This design was run with modified .lib files in place of the original ASAP7 PDK's. Gate delays, capacitances and power were changed (see the excerpt below), so these are not the results of the original ASAP7. The PDK's .lef, .gds and wire RC files are unchanged.

[config.mk]
export PLATFORM = asap7
export DESIGN_NAME = prime_checker_n_flat
export DESIGN_NICKNAME = d
export VERILOG_FILES = /design/src/rtl/prime_checker_n_pkg.sv /design/src/rtl/prime_checker_n_if.sv /design/src/rtl/prime_checker_n_seq_mod.sv /design/src/rtl/prime_checker_n.sv /design/src/flat_wrapper.sv
export SDC_FILE = /design/constraint.sdc
export NUM_CORES = 1
export LEC_CHECK = 0
export BC_NLDM_LIB_FILES = /design/modified/asap7sc7p5t_AO_RVT_FF_nldm_211120.lib /design/modified/asap7sc7p5t_INVBUF_RVT_FF_nldm_220122.lib /design/modified/asap7sc7p5t_OA_RVT_FF_nldm_211120.lib /design/modified/asap7sc7p5t_SIMPLE_RVT_FF_nldm_211120.lib /design/modified/asap7sc7p5t_SEQ_RVT_FF_nldm_220123.lib
export BUFFER_PORTS_ARGS = -buffer_cell BUFx2_ASAP7_75t_R
export CELL_PAD_IN_SITES_DETAIL_PLACEMENT = 0
export CELL_PAD_IN_SITES_GLOBAL_PLACEMENT = 1
export CORE_MARGIN = 0.5
export CORE_UTILIZATION = 30
export CORNER = BC
export CTS_CLUSTER_SIZE = 24
export DETAILED_ROUTE_END_ITERATION = 8
export HOLD_SLACK_MARGIN = 2.0
export PLACE_DENSITY = 0.62
export SLEW_MARGIN = 5
export SYNTH_ARGS = -nofsm -noshare
export SYNTH_HDL_FRONTEND = slang
export SYNTH_HIERARCHICAL = 1
export SYNTH_MINIMUM_KEEP_SIZE = 0
export SYNTH_SLANG_ARGS = --single-unit
[constraint.sdc]
# times in ps, capacitances in fF
create_clock -name clk -period 850 [get_ports clk]
set_clock_uncertainty 20 [all_clocks]
set_input_delay 42.5 -clock clk [delete_from_list [all_inputs] [get_ports clk]]
set_output_delay 42.5 -clock clk [all_outputs]
set_load 5 [all_outputs]
[src/rtl/prime_checker_n_pkg.sv]
// Shared types and constants for the trial-division primality tester.
// The FSM state is one-hot; odd divisors start at FIRST_ODD_DIV.
package prime_checker_n_pkg;
   localparam int DEFAULT_WIDTH = 8;
   localparam int FIRST_ODD_DIV = 3;

   typedef enum logic [4:0] {
      S_IDLE  = 5'b00001,
      S_CHECK = 5'b00010,
      S_DIV   = 5'b00100,
      S_EVAL  = 5'b01000,
      S_DONE  = 5'b10000
   } state_t;
endpackage

[src/rtl/prime_checker_n_if.sv]
// Operand/result handshake bundle for prime_checker_n.
// The _i/_o suffixes are named from the checker's point of view.
interface prime_checker_n_if
   import prime_checker_n_pkg::*;
   #(parameter int WIDTH = DEFAULT_WIDTH);

   logic             in_valid_i;
   logic             in_ready_o;
   logic [WIDTH-1:0] data_i;
   logic             out_valid_o;
   logic             out_ready_i;
   logic             prime_o;
   logic [WIDTH-1:0] factor_o;
   logic [WIDTH-1:0] trials_o;

   modport master (
      output in_valid_i, data_i, out_ready_i,
      input  in_ready_o, out_valid_o, prime_o, factor_o, trials_o
   );

   modport slave (
      input  in_valid_i, data_i, out_ready_i,
      output in_ready_o, out_valid_o, prime_o, factor_o, trials_o
   );
endinterface

[src/rtl/prime_checker_n_seq_mod.sv]
// Sequential restoring remainder unit: one quotient bit per clock.
// The first bit is taken on the start edge, so done pulses exactly WIDTH cycles after start.
module prime_checker_n_seq_mod #(
   parameter int WIDTH = 8
) (
   input  logic             clk,
   input  logic             rst_n,
   input  logic             abort_i,
   input  logic             start_i,
   input  logic [WIDTH-1:0] dividend_i,
   input  logic [WIDTH:0]   divisor_i,
   output logic             done_o,
   output logic [WIDTH:0]   rem_o
);
   localparam int CW = $clog2(WIDTH + 1);

   logic [WIDTH-1:0] r_dvd;
   logic [WIDTH:0]   r_dsr;
   logic [WIDTH:0]   r_rem;
   logic [CW-1:0]    r_cnt;
   logic             r_busy;
   logic             r_done;

   logic [WIDTH:0]   w_rem_in;
   logic [WIDTH-1:0] w_dvd_in;
   logic [WIDTH:0]   w_dsr_in;
   logic [WIDTH+1:0] w_trial;
   logic [WIDTH+1:0] w_diff;
   logic [WIDTH:0]   w_rem_next;

   // On start the step uses the fresh operands directly instead of the registers.
   assign w_rem_in   = start_i ? '0 : r_rem;
   assign w_dvd_in   = start_i ? dividend_i : r_dvd;
   assign w_dsr_in   = start_i ? divisor_i : r_dsr;
   assign w_trial    = {w_rem_in, w_dvd_in[WIDTH-1]};
   assign w_diff     = w_trial - {1'b0, w_dsr_in};
   assign w_rem_next = (w_trial >= {1'b0, w_dsr_in}) ? w_diff[WIDTH:0] : w_trial[WIDTH:0];

   always_ff @(posedge clk or negedge rst_n) begin
      if (!rst_n) begin
         r_dvd  <= '0;
         r_dsr  <= '0;
         r_rem  <= '0;
         r_cnt  <= '0;
         r_busy <= 1'b0;
         r_done <= 1'b0;
      end else if (abort_i) begin
         r_busy <= 1'b0;
         r_done <= 1'b0;
      end else if (start_i || r_busy) begin
         r_rem <= w_rem_next;
         r_dvd <= {w_dvd_in[WIDTH-2:0], 1'b0};
         r_dsr <= w_dsr_in;
         if (start_i) begin
            r_cnt  <= CW'(WIDTH - 1);
            r_busy <= 1'b1;
            r_done <= 1'b0;
         end else begin
            r_cnt  <= r_cnt - 1'b1;
            r_busy <= (r_cnt != CW'(1));
            r_done <= (r_cnt == CW'(1));
         end
      end else begin
         r_done <= 1'b0;
      end
   end

   assign done_o = r_done;
   assign rem_o  = r_rem;
endmodule

[src/rtl/prime_checker_n.sv]
// Multi-cycle primality tester: trial division by 2, then odd divisors until d*d > n.
// Reports prime flag, smallest nontrivial factor and the number of remainder passes.
module prime_checker_n
   import prime_checker_n_pkg::*;
#(
   parameter int WIDTH = DEFAULT_WIDTH
) (
   input  logic             clk,
   input  logic             rst_n,
   input  logic             clear_i,
   prime_checker_n_if.slave bus
);
   localparam int NW = 2 * WIDTH + 2;

   state_t           r_state;
   logic             r_in_ready;
   logic             r_out_valid;
   logic             r_prime;
   logic [WIDTH-1:0] r_factor;
   logic [WIDTH-1:0] r_trials_out;
   logic [WIDTH-1:0] r_n;
   logic [WIDTH:0]   r_d;
   logic [WIDTH-1:0] r_trials;

   logic [NW-1:0]    w_n_ext;
   logic [WIDTH:0]   w_d_next;
   logic [NW-1:0]    w_d_next_sq;
   logic             w_check_div;
   logic             w_chk_prime;
   logic [WIDTH-1:0] w_chk_factor;
   logic             w_start;
   logic [WIDTH:0]   w_divisor;
   logic             w_done;
   logic [WIDTH:0]   w_rem;

   assign w_n_ext      = NW'(r_n);
   assign w_d_next     = r_d + (WIDTH+1)'(2);
   assign w_d_next_sq  = NW'(w_d_next) * NW'(w_d_next);
   // Odd n >= 9 is the only case that needs real division.
   assign w_check_div  = (w_n_ext >= NW'(9)) && r_n[0];
   assign w_chk_prime  = (w_n_ext == NW'(2)) || ((w_n_ext >= NW'(3)) && r_n[0]);
   assign w_chk_factor = ((w_n_ext >= NW'(4)) && !r_n[0]) ? WIDTH'(2) : '0;

   // Division starts in the same cycle the FSM decides to enter DIV.
   assign w_start   = !clear_i &&
                      (((r_state == S_CHECK) && w_check_div) ||
                       ((r_state == S_EVAL) && (w_rem != '0) && !(w_d_next_sq > w_n_ext)));
   assign w_divisor = (r_state == S_EVAL) ? w_d_next : r_d;

   prime_checker_n_seq_mod #(.WIDTH(WIDTH)) u_seq_mod (
      .clk        (clk),
      .rst_n      (rst_n),
      .abort_i    (clear_i),
      .start_i    (w_start),
      .dividend_i (r_n),
      .divisor_i  (w_divisor),
      .done_o     (w_done),
      .rem_o      (w_rem)
   );

   always_ff @(posedge clk or negedge rst_n) begin
      if (!rst_n) begin
         r_state      <= S_IDLE;
         r_in_ready   <= 1'b1;
         r_out_valid  <= 1'b0;
         r_prime      <= 1'b0;
         r_factor     <= '0;
         r_trials_out <= '0;
         r_n          <= '0;
         r_d          <= (WIDTH+1)'(FIRST_ODD_DIV);
         r_trials     <= '0;
      end else if (clear_i) begin
         r_state     <= S_IDLE;
         r_in_ready  <= 1'b1;
         r_out_valid <= 1'b0;
      end else begin
         case (r_state)
            S_IDLE: begin
               if (bus.in_valid_i) begin
                  r_n        <= bus.data_i;
                  r_trials   <= '0;
                  r_d        <= (WIDTH+1)'(FIRST_ODD_DIV);
                  r_in_ready <= 1'b0;
                  r_state    <= S_CHECK;
               end
            end
            S_CHECK: begin
               if (w_check_div) begin
                  r_trials <= r_trials + 1'b1;
                  r_state  <= S_DIV;
               end else begin
                  r_prime      <= w_chk_prime;
                  r_factor     <= w_chk_factor;
                  r_trials_out <= r_trials;
                  r_out_valid  <= 1'b1;
                  r_state      <= S_DONE;
               end
            end
            S_DIV: begin
               if (w_done) begin
                  r_state <= S_EVAL;
               end
            end
            S_EVAL: begin
               if (w_rem == '0) begin
                  r_prime      <= 1'b0;
                  r_factor     <= r_d[WIDTH-1:0];
                  r_trials_out <= r_trials;
                  r_out_valid  <= 1'b1;
                  r_state      <= S_DONE;
               end else begin
                  r_d <= w_d_next;
                  if (w_d_next_sq > w_n_ext) begin
                     r_prime      <= 1'b1;
                     r_factor     <= '0;
                     r_trials_out <= r_trials;
                     r_out_valid  <= 1'b1;
                     r_state      <= S_DONE;
                  end else begin
                     r_trials <= r_trials + 1'b1;
                     r_state  <= S_DIV;
                  end
               end
            end
            S_DONE: begin
               if (bus.out_ready_i) begin
                  r_out_valid <= 1'b0;
                  r_in_ready  <= 1'b1;
                  r_state     <= S_IDLE;
               end
            end
            default: begin
               r_state     <= S_IDLE;
               r_in_ready  <= 1'b1;
               r_out_valid <= 1'b0;
            end
         endcase
      end
   end

   assign bus.in_ready_o  = r_in_ready;
   assign bus.out_valid_o = r_out_valid;
   assign bus.prime_o     = r_prime;
   assign bus.factor_o    = r_factor;
   assign bus.trials_o    = r_trials_out;
endmodule

[src/flat_wrapper.sv]
// flat-port wrapper written by rule: the top's interface ports become plain ports
module prime_checker_n_flat import prime_checker_n_pkg::*;
#(
   parameter int WIDTH = DEFAULT_WIDTH
)
  (clk, rst_n, clear_i, bus_in_valid_i, bus_data_i, bus_out_ready_i, bus_in_ready_o, bus_out_valid_o, bus_prime_o, bus_factor_o, bus_trials_o);
  prime_checker_n_if #(.WIDTH(WIDTH)) bus_i ();
  input  logic clk;
  input  logic rst_n;
  input  logic clear_i;
  input wire logic [$bits(bus_i.in_valid_i)-1:0] bus_in_valid_i;
  input wire logic [$bits(bus_i.data_i)-1:0] bus_data_i;
  input wire logic [$bits(bus_i.out_ready_i)-1:0] bus_out_ready_i;
  output wire logic [$bits(bus_i.in_ready_o)-1:0] bus_in_ready_o;
  output wire logic [$bits(bus_i.out_valid_o)-1:0] bus_out_valid_o;
  output wire logic [$bits(bus_i.prime_o)-1:0] bus_prime_o;
  output wire logic [$bits(bus_i.factor_o)-1:0] bus_factor_o;
  output wire logic [$bits(bus_i.trials_o)-1:0] bus_trials_o;
  assign bus_i.in_valid_i = bus_in_valid_i;
  assign bus_i.data_i = bus_data_i;
  assign bus_i.out_ready_i = bus_out_ready_i;
  assign bus_in_ready_o = bus_i.in_ready_o;
  assign bus_out_valid_o = bus_i.out_valid_o;
  assign bus_prime_o = bus_i.prime_o;
  assign bus_factor_o = bus_i.factor_o;
  assign bus_trials_o = bus_i.trials_o;
  prime_checker_n #(.WIDTH(WIDTH)) u_core (.clk(clk), .rst_n(rst_n), .clear_i(clear_i), .bus(bus_i));
endmodule
[asap7_excerpts/config.mk]
# From asap7/config.mk (excerpt)
# A value set with ?= is a default, which the design's own settings replace.
export DONT_USE_CELLS          = *x1p*_ASAP7* *xp*_ASAP7*
export DONT_USE_CELLS          += SDF* ICG*
export MIN_ROUTING_LAYER       ?= M2
export MIN_CLK_ROUTING_LAYER   ?= M4
export MAX_ROUTING_LAYER       ?= M7
[asap7_excerpts/tech.lef]
# From asap7/lef/asap7_tech_1x_201209.lef (excerpt)
LAYER M1
  TYPE ROUTING ;
  DIRECTION VERTICAL ;
  PITCH 0.036 ;
  WIDTH 0.018 ;
END M1
LAYER M2
  TYPE ROUTING ;
  DIRECTION HORIZONTAL ;
  WIDTH 0.018 ;
  PITCH 0.045 0.036 ;
END M2
LAYER M3
  TYPE ROUTING ;
  DIRECTION VERTICAL ;
  PITCH 0.036 ;
  WIDTH 0.018 ;
END M3
LAYER M4
  TYPE ROUTING ;
  DIRECTION HORIZONTAL ;
  PITCH 0.048 ;
  WIDTH 0.024 ;
END M4
LAYER M5
  TYPE ROUTING ;
  DIRECTION VERTICAL ;
  PITCH 0.048 ;
  WIDTH 0.024 ;
END M5
LAYER M6
  TYPE ROUTING ;
  DIRECTION HORIZONTAL ;
  PITCH 0.064 ;
  WIDTH 0.032 ;
END M6
LAYER M7
  TYPE ROUTING ;
  DIRECTION VERTICAL ;
  PITCH 0.064 ;
  WIDTH 0.032 ;
  TYPE ROUTING ;
  DIRECTION VERTICAL ;
END M7
# From asap7/lef/asap7sc7p5t_28_R_1x_220121a.lef (excerpt)
SITE asap7sc7p5t
  CLASS CORE ;
  SIZE 0.054 BY 0.270 ;
END asap7sc7p5t
[asap7_excerpts/setRC.tcl]
# From asap7/setRC.tcl (excerpt)
# Resistance in kohm and capacitance in fF, per um of wire. Final timing uses extracted values instead.
set_layer_rc -layer M2 -resistance 4.62311E-02 -capacitance 1.84542E-01
set_layer_rc -layer M3 -resistance 3.63251E-02 -capacitance 1.53955E-01
set_layer_rc -layer M4 -resistance 2.03083E-02 -capacitance 1.89434E-01
set_layer_rc -layer M5 -resistance 1.93005E-02 -capacitance 1.71593E-01
set_layer_rc -layer M6 -resistance 1.18619E-02 -capacitance 1.76146E-01
set_layer_rc -layer M7 -resistance 1.25311E-02 -capacitance 1.47030E-01
set_wire_rc -signal -resistance 3.23151E-02 -capacitance 1.73323E-01
set_wire_rc -clock -resistance 5.13971E-02 -capacitance 1.44549E-01
[asap7_excerpts/modified/cells.lib]
/* modified .lib (not the original values) */
/* An excerpt, not the whole library; the values are the modified ones that the flow read. Cells:
   for some kinds of gate, the type with the most total area after synthesis. Some cells of the
   worst setup path after synthesis are included. Delay tables are given for some arcs of that path,
   cut to the rows and columns near its slews and loads. Of an arc's conditions, only those that set
   its delay on the path are kept. Further tables are examples, with their first few index points
   only. Units and nominal conditions, the same in each file, are given once. Everything else is
   left out. */
/* /design/modified/asap7sc7p5t_AO_RVT_FF_nldm_211120.lib (modified) */
library (asap7sc7p5t_AO_RVT_FF_nldm_211120) {
  delay_model : table_lookup;
  capacitive_load_unit (1,ff);
  leakage_power_unit : "1pW";
  time_unit : "1ps";
  voltage_unit : "1V";
  nom_voltage : 0.77;
  lu_table_template (delay_template_7x7_x1) {
    variable_1 : input_net_transition;
    variable_2 : total_output_net_capacitance;
  }
  power_lut_template (power_template_7x7_x1) {
    variable_1 : input_transition_time;
    variable_2 : total_output_net_capacitance;
  }
  cell (AO211x2_ASAP7_75t_R) {
    area : 0.23328;
    pin (Y) {
      direction : output;
      function : "(A1 * A2) + (B) + (C)";
      timing () {
        related_pin : "A2";
        timing_sense : positive_unate;
        timing_type : combinational;
        cell_rise (delay_template_7x7_x1) {
          index_1 ("5, 10");
          index_2 ("1.44, 2.88");
          values ( \
            "15.8065, 17.9318", \
            "16.5411, 18.672" \
          );
        }
      }
    }
    pin (A1) {
      direction : input;
      capacitance : 0.939098;
      rise_capacitance : 0.924461;
      fall_capacitance : 0.939098;
    }
    pin (A2) {
      direction : input;
      capacitance : 0.889883;
      rise_capacitance : 0.881431;
      fall_capacitance : 0.889883;
    }
    pin (B) {
      direction : input;
      capacitance : 0.849557;
      rise_capacitance : 0.83516;
      fall_capacitance : 0.849557;
    }
    pin (C) {
      direction : input;
      capacitance : 0.887421;
      rise_capacitance : 0.887421;
      fall_capacitance : 0.885533;
    }
  }
  cell (AO21x1_ASAP7_75t_R) {
    area : 0.08748;
    leakage_power () {
      value : 72.1733;
    }
    pin (Y) {
      direction : output;
      function : "(A1 * A2) + (B)";
      internal_power () {
        related_pin : "B";
        when : "(!A1 * !A2)";
        rise_power (power_template_7x7_x1) {
          index_1 ("5, 10, 20");
          index_2 ("0.72, 1.44");
          values ( \
            "0.0996504, 0.104338", \
            "0.0948656, 0.0987232", \
            "0.092064, 0.0955608" \
          );
        }
      }
    }
    pin (A1) {
      direction : input;
      capacitance : 0.582808;
      rise_capacitance : 0.582808;
      fall_capacitance : 0.574901;
    }
    pin (A2) {
      direction : input;
      capacitance : 0.596123;
      rise_capacitance : 0.596123;
      fall_capacitance : 0.595961;
    }
    pin (B) {
      direction : input;
      capacitance : 0.596395;
      rise_capacitance : 0.589209;
      fall_capacitance : 0.596395;
    }
  }
}
/* /design/modified/asap7sc7p5t_INVBUF_RVT_FF_nldm_220122.lib (modified) */
library (asap7sc7p5t_INVBUF_RVT_FF_nldm_211120) {
  lu_table_template (delay_template_7x7_x1) {
    variable_1 : input_net_transition;
    variable_2 : total_output_net_capacitance;
  }
  cell (BUFx2_ASAP7_75t_R) {
    area : 0.0729;
    leakage_power () {
      value : 137.426;
    }
    pin (Y) {
      direction : output;
      function : "A";
    }
    pin (A) {
      direction : input;
      capacitance : 0.542419;
      rise_capacitance : 0.542419;
      fall_capacitance : 0.542104;
    }
  }
  cell (BUFx6f_ASAP7_75t_R) {
    area : 0.1458;
    pin (Y) {
      direction : output;
      function : "A";
      timing () {
        related_pin : "A";
        timing_sense : positive_unate;
        timing_type : combinational;
        cell_rise (delay_template_7x7_x1) {
          index_1 ("5, 10, 20");
          index_2 ("2.88, 5.76, 11.52");
          values ( \
            "7.71392, 8.88603, 10.9129", \
            "8.80109, 9.96726, 11.9765", \
            "10.5504, 11.7301, 13.748" \
          );
        }
      }
    }
    pin (A) {
      direction : input;
      capacitance : 1.25317;
      rise_capacitance : 1.25317;
      fall_capacitance : 1.24984;
    }
  }
  cell (INVx1_ASAP7_75t_R) {
    area : 0.04374;
    leakage_power () {
      value : 49.2505;
    }
    pin (Y) {
      direction : output;
      function : "!A";
      timing () {
        related_pin : "A";
        timing_sense : negative_unate;
        timing_type : combinational;
        cell_rise (delay_template_7x7_x1) {
          index_1 ("5, 10, 20");
          index_2 ("0.72, 1.44, 2.88");
          values ( \
            "3.24328, 4.47649, 6.89132", \
            "4.16623, 5.52662, 7.93057", \
            "5.47239, 7.2794, 10.1268" \
          );
        }
      }
    }
    pin (A) {
      direction : input;
      capacitance : 0.676879;
      rise_capacitance : 0.676841;
      fall_capacitance : 0.676879;
    }
  }
}
/* /design/modified/asap7sc7p5t_OA_RVT_FF_nldm_211120.lib (modified) */
library (asap7sc7p5t_OA_RVT_FF_nldm_211120) {
  lu_table_template (delay_template_7x7_x1) {
    variable_1 : input_net_transition;
    variable_2 : total_output_net_capacitance;
  }
  cell (OA21x2_ASAP7_75t_R) {
    area : 0.10206;
    leakage_power () {
      value : 189.429;
    }
    pin (Y) {
      direction : output;
      function : "(A1 * B) + (A2 * B)";
      timing () {
        related_pin : "B";
        timing_sense : positive_unate;
        timing_type : combinational;
        when : "(A1 * !A2)";
        cell_rise (delay_template_7x7_x1) {
          index_1 ("5, 10");
          index_2 ("1.44, 2.88");
          values ( \
            "13.3009, 15.3926", \
            "14.0537, 16.1442" \
          );
        }
      }
    }
    pin (A1) {
      direction : input;
      capacitance : 0.414299;
      rise_capacitance : 0.40878;
      fall_capacitance : 0.414299;
    }
    pin (A2) {
      direction : input;
      capacitance : 0.434488;
      rise_capacitance : 0.434488;
      fall_capacitance : 0.434442;
    }
    pin (B) {
      direction : input;
      capacitance : 0.426335;
      rise_capacitance : 0.426335;
      fall_capacitance : 0.421599;
    }
  }
}
/* /design/modified/asap7sc7p5t_SIMPLE_RVT_FF_nldm_211120.lib (modified) */
library (asap7sc7p5t_SIMPLE_RVT_FF_nldm_250407) {
  lu_table_template (delay_template_7x7) {
    variable_1 : input_net_transition;
    variable_2 : total_output_net_capacitance;
  }
  power_lut_template (power_template_7x7) {
    variable_1 : input_transition_time;
    variable_2 : total_output_net_capacitance;
  }
  cell (AND2x2_ASAP7_75t_R) {
    area : 0.08748;
    cell_leakage_power : 163.587;
    leakage_power () {
      value : 163.587;
    }
    pin (Y) {
      direction : output;
      function : "(A * B)";
    }
    pin (A) {
      direction : input;
      capacitance : 0.492008;
      rise_capacitance : 0.492008;
      fall_capacitance : 0.482185;
    }
    pin (B) {
      direction : input;
      capacitance : 0.502;
      rise_capacitance : 0.501241;
      fall_capacitance : 0.502;
    }
  }
  cell (AND3x1_ASAP7_75t_R) {
    area : 0.08748;
    pin (Y) {
      direction : output;
      function : "(A * B * C)";
      timing () {
        related_pin : "B";
        timing_sense : positive_unate;
        timing_type : combinational;
        cell_rise (delay_template_7x7) {
          index_1 ("5, 10, 20");
          index_2 ("0.72, 1.44, 2.88");
          values ( \
            "14.0889, 16.2767, 20.0138", \
            "14.8836, 17.0651, 20.8059", \
            "16.4466, 18.6402, 22.3885" \
          );
        }
      }
    }
    pin (A) {
      direction : input;
      capacitance : 0.56839;
      rise_capacitance : 0.567607;
      fall_capacitance : 0.56839;
    }
    pin (B) {
      direction : input;
      capacitance : 0.532829;
      rise_capacitance : 0.532829;
      fall_capacitance : 0.52311;
    }
    pin (C) {
      direction : input;
      capacitance : 0.561513;
      rise_capacitance : 0.561513;
      fall_capacitance : 0.551126;
    }
  }
  cell (FAx1_ASAP7_75t_R) {
    area : 0.20412;
    cell_leakage_power : 209.419;
    leakage_power () {
      value : 209.419;
    }
    pin (CON) {
      direction : output;
      function : "(!A * !B) + (!A * !CI) + (!B * !CI)";
    }
    pin (SN) {
      direction : output;
      function : "(A * B * !CI) + (A * !B * CI) + (!A * B * CI) + (!A * !B * !CI)";
      timing () {
        related_pin : "CI";
        timing_sense : positive_unate;
        timing_type : combinational;
        when : "(!A * B)";
        cell_fall (delay_template_7x7) {
          index_1 ("5, 10, 20");
          index_2 ("1.44, 2.88, 5.76");
          values ( \
            "40.6925, 61.4123, 102.459", \
            "42.3468, 63.1381, 104.292", \
            "45.7756, 66.6522, 107.879" \
          );
        }
      }
    }
    pin (A) {
      direction : input;
      capacitance : 1.51203;
      rise_capacitance : 1.51203;
      fall_capacitance : 1.51064;
    }
    pin (B) {
      direction : input;
      capacitance : 1.65907;
      rise_capacitance : 1.65665;
      fall_capacitance : 1.65907;
    }
    pin (CI) {
      direction : input;
      capacitance : 1.22195;
      rise_capacitance : 1.22029;
      fall_capacitance : 1.22195;
    }
  }
  cell (NAND2x1_ASAP7_75t_R) {
    area : 0.08748;
    cell_leakage_power : 122.678;
    leakage_power () {
      value : 122.678;
    }
    pin (Y) {
      direction : output;
      function : "(!A) + (!B)";
      timing () {
        related_pin : "A";
        timing_sense : negative_unate;
        timing_type : combinational;
        cell_rise (delay_template_7x7) {
          index_1 ("5, 10, 20");
          index_2 ("0.72, 1.44, 2.88");
          values ( \
            "8.29779, 10.4402, 14.6048", \
            "10.0516, 12.2068, 16.3997", \
            "13.1549, 15.7193, 20.0775" \
          );
        }
      }
    }
    pin (A) {
      direction : input;
      capacitance : 0.960292;
      rise_capacitance : 0.960292;
      fall_capacitance : 0.930326;
    }
    pin (B) {
      direction : input;
      capacitance : 0.961689;
      rise_capacitance : 0.960257;
      fall_capacitance : 0.961689;
    }
  }
  cell (NOR2x1_ASAP7_75t_R) {
    area : 0.08748;
    cell_leakage_power : 56.4237;
    leakage_power () {
      value : 56.4237;
    }
    pin (Y) {
      direction : output;
      function : "(!A * !B)";
      timing () {
        related_pin : "B";
        timing_sense : negative_unate;
        timing_type : combinational;
        cell_fall (delay_template_7x7) {
          index_1 ("10, 20");
          index_2 ("0.72, 1.44, 2.88");
          values ( \
            "7.87405, 10.0703, 13.9629", \
            "9.77942, 12.6834, 17.3274" \
          );
        }
      }
    }
    pin (A) {
      direction : input;
      capacitance : 0.762608;
      rise_capacitance : 0.736925;
      fall_capacitance : 0.762608;
    }
    pin (B) {
      direction : input;
      capacitance : 0.772933;
      rise_capacitance : 0.772933;
      fall_capacitance : 0.771561;
    }
  }
  cell (OR3x1_ASAP7_75t_R) {
    area : 0.08748;
    cell_leakage_power : 95.3768;
    leakage_power () {
      value : 95.3768;
    }
    pin (Y) {
      direction : output;
      function : "(A) + (B) + (C)";
    }
    pin (A) {
      direction : input;
      capacitance : 0.464123;
      rise_capacitance : 0.464123;
      fall_capacitance : 0.463252;
    }
    pin (B) {
      direction : input;
      capacitance : 0.435363;
      rise_capacitance : 0.427037;
      fall_capacitance : 0.435363;
    }
    pin (C) {
      direction : input;
      capacitance : 0.45885;
      rise_capacitance : 0.449546;
      fall_capacitance : 0.45885;
    }
  }
  cell (OR5x1_ASAP7_75t_R) {
    area : 0.11664;
    pin (Y) {
      direction : output;
      function : "(A) + (B) + (C) + (D) + (E)";
      timing () {
        related_pin : "E";
        timing_sense : positive_unate;
        timing_type : combinational;
        cell_fall (delay_template_7x7) {
          index_1 ("5, 10, 20");
          index_2 ("2.88, 5.76, 11.52");
          values ( \
            "35.8515, 43.5023, 56.7611", \
            "36.6062, 44.2513, 57.5105", \
            "37.911, 45.5446, 58.8044" \
          );
        }
      }
    }
    pin (A) {
      direction : input;
      capacitance : 0.402811;
      rise_capacitance : 0.402811;
      fall_capacitance : 0.40146;
    }
    pin (B) {
      direction : input;
      capacitance : 0.370959;
      rise_capacitance : 0.36287;
      fall_capacitance : 0.370959;
    }
    pin (C) {
      direction : input;
      capacitance : 0.369537;
      rise_capacitance : 0.361054;
      fall_capacitance : 0.369537;
    }
    pin (D) {
      direction : input;
      capacitance : 0.369825;
      rise_capacitance : 0.360684;
      fall_capacitance : 0.369825;
    }
    pin (E) {
      direction : input;
      capacitance : 0.398771;
      rise_capacitance : 0.389047;
      fall_capacitance : 0.398771;
    }
  }
  cell (TIEHIx1_ASAP7_75t_R) {
    area : 0.04374;
    cell_leakage_power : 1.04646;
    leakage_power () {
      value : 1.04646;
    }
    pin (H) {
      direction : output;
      function : "1";
    }
  }
  cell (XNOR2x2_ASAP7_75t_R) {
    area : 0.16038;
    cell_leakage_power : 213.024;
    leakage_power () {
      value : 213.024;
    }
    pin (Y) {
      direction : output;
      function : "(A * B) + (!A * !B)";
      timing () {
        related_pin : "B";
        timing_sense : non_unate;
        timing_type : combinational;
        cell_rise (delay_template_7x7) {
          index_1 ("5, 10");
          index_2 ("1.44, 2.88, 5.76, 11.52");
          values ( \
            "18.658, 20.7492, 24.4863, 31.6055", \
            "20.0082, 22.093, 25.8345, 32.9547" \
          );
        }
      }
      internal_power () {
        related_pin : "B";
        rise_power (power_template_7x7) {
          index_1 ("5, 10");
          index_2 ("1.44, 2.88");
          values ( \
            "1.16595, 1.18435", \
            "1.15481, 1.17211" \
          );
        }
      }
    }
    pin (A) {
      direction : input;
      capacitance : 0.714278;
      rise_capacitance : 0.710048;
      fall_capacitance : 0.714278;
    }
    pin (B) {
      direction : input;
      capacitance : 0.669464;
      rise_capacitance : 0.669464;
      fall_capacitance : 0.606023;
    }
  }
}
/* /design/modified/asap7sc7p5t_SEQ_RVT_FF_nldm_220123.lib (modified) */
library (asap7sc7p5t_SEQ_RVT_FF_nldm_220123) {
  lu_table_template (delay_template_7x7) {
    variable_1 : input_net_transition;
    variable_2 : total_output_net_capacitance;
  }
  power_lut_template (passive_power_template_7x1) {
    variable_1 : input_transition_time;
  }
  cell (DFFASRHQNx1_ASAP7_75t_R) {
    area : 0.37908;
    leakage_power () {
      value : 186.858;
    }
    pin (QN) {
      direction : output;
      function : "IQN";
      timing () {
        related_pin : "CLK";
        timing_sense : non_unate;
        timing_type : rising_edge;
        cell_fall (delay_template_7x7) {
          index_1 ("5, 10");
          index_2 ("0.72, 1.44, 2.88");
          values ( \
            "23.3743, 25.882, 29.9242", \
            "24.3549, 26.8659, 30.9085" \
          );
        }
      }
    }
    pin (CLK) {
      direction : input;
      capacitance : 0.327049;
      rise_capacitance : 0.327049;
      fall_capacitance : 0.326923;
      internal_power () {
        when : "(!D * !RESETN * !SETN * !QN)";
        rise_power (passive_power_template_7x1) {
          index_1 ("5, 10, 20");
          values ( \
            "0.230805, 0.227465, 0.224231" \
          );
        }
      }
    }
    pin (D) {
      direction : input;
      capacitance : 0.405229;
      rise_capacitance : 0.405229;
      fall_capacitance : 0.403332;
    }
    pin (RESETN) {
      direction : input;
      capacitance : 0.521891;
      rise_capacitance : 0.521891;
      fall_capacitance : 0.520197;
    }
    pin (SETN) {
      direction : input;
      capacitance : 0.756899;
      rise_capacitance : 0.755371;
      fall_capacitance : 0.756899;
    }
    ff (IQN,IQNN) {
      clear : "!SETN";
      clocked_on : "CLK";
      next_state : "!D";
      preset : "!RESETN";
    }
  }
}
(results with the modified .lib)
Use of the excerpt's cells after synthesis
cells by type
  cell                           number  total area (sq um)
  DFFASRHQNx1                    80      30.326
  AO21x1                         66      5.774
  XNOR2x2                        36      5.774
  OA21x2                         50      5.103
  OR3x1                          58      5.074
  INVx1                          114     4.986
  AND2x2                         52      4.549
  FAx1                           22      4.491
  BUFx2                          55      4.010
  NAND2x1                        43      3.762
  NOR2x1                         38      3.324
  AND3x1                         29      2.537
  BUFx6f                         5       0.729
  AO211x2                        2       0.467
  OR5x1                          3       0.350
  TIEHIx1                        2       0.087
  types not in the excerpt (35)  202     25.821
  all cells                      857     107.163

Slew, load and delay along the worst setup path after synthesis
No wires, ideal clock.

start of the path
  path kind = reg2reg
  launch clock arrival = 0.0 ps

arcs
  cell            arc        edge in and out  input transition (ps)  fanout  load (fF)  cell delay (ps)
  DFFASRHQNx1     CLK to QN  rise to fall     0.0                    1       1.25       24.2
  BUFx6f          A to Y     fall to fall     11.4                   10      5.78       10.6
  OR5x1           E to Y     fall to fall     5.8                    5       3.55       37.8
  OR2x2           B to Y     fall to fall     23.2                   3       1.58       19.6
  XNOR2x2         B to Y     fall to rise     7.8                    8       4.79       24.0
  NOR2x1          B to Y     rise to fall     17.1                   3       2.33       14.7
  FAx1            CI to SN   fall to fall     18.7                   2       2.19       56.2
  FAx1            A to CON   fall to rise     44.0                   1       1.22       29.1
  FAx1            CON to SN  rise to fall     40.0                   1       0.49       14.4
  MAJx2           A to Y     fall to fall     28.4                   1       1.51       29.4
  FAx1            A to CON   fall to rise     10.9                   6       4.67       41.6
  FAx1            CON to SN  rise to fall     80.4                   5       3.37       38.5
  [8 not listed]  n/a        n/a              n/a                    n/a     n/a        n/a
  AO22x2          B1 to Y    rise to rise     9.7                    1       1.25       12.7
  BUFx6f          A to Y     rise to rise     6.7                    10      7.68       9.9
  AND3x1          B to Y     rise to rise     7.6                    1       0.65       14.3
  BUFx3           A to Y     rise to rise     7.4                    10      7.67       12.9
  BUFx6f          A to Y     rise to rise     12.7                   10      7.74       11.1
  BUFx3           A to Y     rise to rise     7.7                    10      5.43       11.5
  OA21x2          A1 to Y    rise to rise     9.7                    4       2.18       15.1
  AND2x2          A to Y     rise to rise     8.9                    4       2.94       15.1
  OA31x2          A1 to Y    rise to rise     10.7                   1       0.43       16.9
  OA21x2          B to Y     rise to rise     5.6                    1       0.71       12.3
  XNOR2x2         A to Y     rise to rise     5.4                    1       0.88       18.4
  AO211x2         A2 to Y    rise to rise     6.7                    1       0.41       14.5

end of the path
  arrival time = 682.3 ps
  data required time = 820.7 ps
  path slack = 138.4 ps

(results with the modified .lib)
==> flow_summary_export.csv <==
group,metric,value,unit
status,status,"completed",
clocking,clock_path_buffers,2,
placed_design,numPortBuffers,31,
worst_setup_path,rr_startpoint,"u_core/r_d[4]",
synthesis,synth_adder_area_share,5.29,%
placed_design,gp_congestion,0.562,
synthesis,synth_comb_area_leader,"simple AND/OR/NAND/NOR gates",
die,fp.dieW,19.9,µm
detailed_routing,num_vias,7646,
worst_setup_path,required,852,ps
cells_and_area,layout-drive-gt1-share,30.3,%
synthesis,syn-instance-count,857,
worst_setup_path,arrival,791,ps
placed_design,hpwlAfterDp,1.65,mm
sta,fin_crit_sh,92.8,%
cells_and_area,area_delta_synth_final,6.14,%
sta,rsz0062_at_grt,"no",
sta,slew_viol_final,0,
die,ios,32,
grt,overflow,0,
worst_setup_path,crit_fanout,42,
synthesis,synthSimpleGateAreaFrac,24.2,%
detailed_routing,viasPerCell,7.17,
die,rows,69,
synthesis,synth.avg_cell_area,0.125,µm²
sta,min_period,789,ps
cells_and_area,fin_nets,958,
sta,finalHoldViolations,0,
cells_and_area,fin_util,32.4,%
synthesis,synthArstFlopShare,100,%
detailed_routing,wl_per_cell,2.08,µm
clocking,htreeDepth,3,
sta,setup_violations,0,
die,die_h,19.9,µm
synthesis,synth_compound_area_share,23.4,%
sta,tightest_slew,146,ps
synthesis,netlist_area,107,µm²
worst_setup_path,crit_path_end_kind,"flip-flop",
synthesis,synthXorXnorAreaFrac,8.33,%
synthesis,yosys_warnings,34,
die,start_util,30.5,%
grt,grt_pass1_wl,3.51,mm
die,die_area,396,µm²
sta,fin_hold_ws,3.79,ps
clocking,clkTransAtPathRegs,13,ps
synthesis,synth.top_cells.by_area,"DFFASRHQNx1 28%, AO21x1 5.4%, XNOR2x2 5.4%, OA21x2 4.8%, OR3x1 4.7%",
clocking,cts_buffers,9,
detailed_routing,ant_nets,0,
synthesis,yosysTopAreaCellShare,28.3,%
grt,grt_pass1_vias,6791,
detailed_routing,first_iter_violations,177,
sta,setup_tns,0,ps
sta,fmax,1270,MHz
synthesis,synthFlopType,"DFFASRHQNx1",
synthesis,synth_cell_types,51,
min_path,hold-path-endpoint,"u_core/bus.factor_o[7]",
synthesis,ys_seq_area_share,28.3,%
run,maxCapViolations,0,
die,coreArea,351,µm²
cells_and_area,diodes,0,
detailed_routing,dr.pass1.iters,4,
worst_setup_path,r2r_end,"u_core/u_seq_mod/rem_o[8]",
power,p_per_area,6160,mW/mm²
grt,grt_use_total,6.92,%
worst_setup_path,start_kind,"flip-flop",
min_path,min_path_cells,1,
min_path,min_from,"u_core/bus.factor_o[7]",
clocking,cts_tree,"built",
sta,worst_slew_margin_rel,54.4,%
min_path,hold_class,"reg -> reg",
grt,grt_max_degree,81,
clocking,clk_latency,32,ps
worst_setup_path,critPathKind,"reg -> reg",
clocking,clockRootBuffer,"BUFx4",
worst_setup_path,r2r_setup_slack,61,ps
synthesis,yosys.area.top_type,"DFFASRHQNx1",
detailed_routing,drcViolationCount,0,
synthesis,synth-seq-cells,80,
clocking,cts.sinks,80,
detailed_routing,wirelength,2.21,mm
power,irDropWorstVdd,1.18,mV
power,p_total,701,µW
power,p_leak,89.5,nW
clocking,post_cts_resized,0,
worst_setup_path,rr_worst_depth,26,
==> synth_stat cells (12+ instances only) <==
library cell,number
AOI21x1,19
OR2x2,18
XOR2x2,12
AND2x2,52
OA21x2,50
AND3x1,29
INVx1,114
AO21x1,66
NOR2x1,38
OR3x1,58
XNOR2x2,36
AND4x1,12
NAND2x1,43
DFFASRHQNx1,80
OA211x2,19
FAx1,22
BUFx2,55
==> power by group <==
| part | switching [mW] | internal (mW) | leakage, nW |
|---|---|---|---|
| Combinational | 0.240 | 0.219 | 79.0 |
| Clock | 0.0421 | 0.0229 | 1.61 |
| Sequential | 0.0432 | 0.133 | 8.90 |
==> timing repair <==
item | 4_1_cts | 5_1_grt
hold buffers | 8 | 0
setup buffers | 0 | 0
endpoints found under the hold margin | 8 | 0
==> worst max-delay path by stage <==
stage                                            to  slack (ps)     startpoint
final                     u_core/u_seq_mod/rem_o[8]          61  u_core/r_d[4]
after global routing      u_core/u_seq_mod/rem_o[8]          31  u_core/r_d[4]
after CTS                 u_core/u_seq_mod/rem_o[6]          65  u_core/r_d[4]
after detailed placement  u_core/u_seq_mod/rem_o[8]          67  u_core/r_d[4]
after global placement    u_core/u_seq_mod/rem_o[8]          72  u_core/r_d[4]
after floorplan           u_core/u_seq_mod/rem_o[8]         138  u_core/r_d[5]
==> state kept, by name, indices dropped and copies added, names as in the netlist, 4 cells and up <==
register and flops:
u_core/r_n 8, u_core/r_d 9, u_core/u_seq_mod/r_dvd 7, u_core/u_seq_mod/rem_o 9, u_core/r_state 5, u_core/u_seq_mod/r_dsr 9, u_core/u_seq_mod/r_cnt 4, u_core/r_trials 8
u_core/bus.factor_o 8, u_core/bus.trials_o 8
==> cells in the final DEF (no fill, tap or decap), types with 4 or more instances in the layout <==
cell | netlist | layout
AND2x2 | 52 | 52
AND3x1 | 29 | 29
AND4x1 | 12 | 12
AND5x1 | 9 | 9
AO21x1 | 66 | 66
AO221x1 | 11 | 11
AO32x1 | 8 | 8
AOI211x1 | 5 | 5
AOI21x1 | 19 | 19
BUFx2 | 55 | 39
BUFx3 | 4 | 6
BUFx4 | 1 | 9
DFFASRHQNx1 | 80 | 80
FAx1 | 22 | 22
INVx1 | 114 | 114
INVx2 | 5 | 8
MAJx2 | 9 | 9
NAND2x1 | 43 | 43
NOR2x1 | 38 | 38
OA211x2 | 19 | 19
OA21x2 | 50 | 50
OA22x2 | 4 | 4
OAI21x1 | 11 | 11
OAI22x1 | 11 | 11
OR2x2 | 18 | 18
OR3x1 | 58 | 58
OR4x1 | 9 | 9
TIEHIx1 | 2 | 80
XNOR2x1 | 6 | 6
XNOR2x2 | 36 | 36
XOR2x2 | 12 | 12
==> worst max-delay path, stage by stage (launching register included) <==
cell	delay, ps
DFFASRHQNx1	38
OR5x1	42
OR2x2	20
XNOR2x2	25
NOR2x1	17
FAx1	61
FAx1	47
MAJx2	30
FAx1	86
OR3x1	33
AND5x1	15
OR3x1	21
MAJx2	24
MAJx2	25
XNOR2x2	20
AND5x1	23
AND5x1	26
AO22x2	27
AND3x1	23
BUFx6f	13
INVx2	16
AOI211x1	12
OA31x2	21
AO21x1	14
AO31x2	23
AND3x1	19
AO211x2	16
==> routing by layer <==
metal / track usage [%] / up-vias / wire length (µm)
M1: - / 2880 / -
M2: 18.0 / 4442 / 996
M5: 0.778 / 0 / 16
M3: 13.6 / 308 / 1080
M7: 0 / - / 0
M4: 1.22 / 16 / 124
M6: 0 / 0 / 0
==> through the flow <==
stage	worst slack [ps]	cells	cell area, µm²
2_1_floorplan	138	935	111
3_3_place_gp	72.0	1042	112
3_5_place_dp	66.5	1042	112
4_1_cts	65.4	1066	114
5_1_grt	30.6	1066	114
6_report	60.9	1066	114
==> cell families (layout without fill, tap and decap cells) <==
group	count (synthesis)	count (layout)
AND/OR/NAND/NOR	280	280
AO/OA/AOI/OAI	220	220
buffers and inverters	189	182
flip-flops	80	80
XOR/XNOR	55	55
adder cells (fa/ha/maj)	31	31
other	2	80
==> cell type report <==
cell class	instances	area (µm²)
timing repair buffer	46	3.51
multi-input combinational	586	65.6
fill	1728	237
clock buffer	10	1.04
tap	138	4.02
clock inverter	6	0.394
inverter	120	5.37
tie	80	3.50
sequential	80	30.3
No activity file was read; power rests on OpenSTA's default activity.
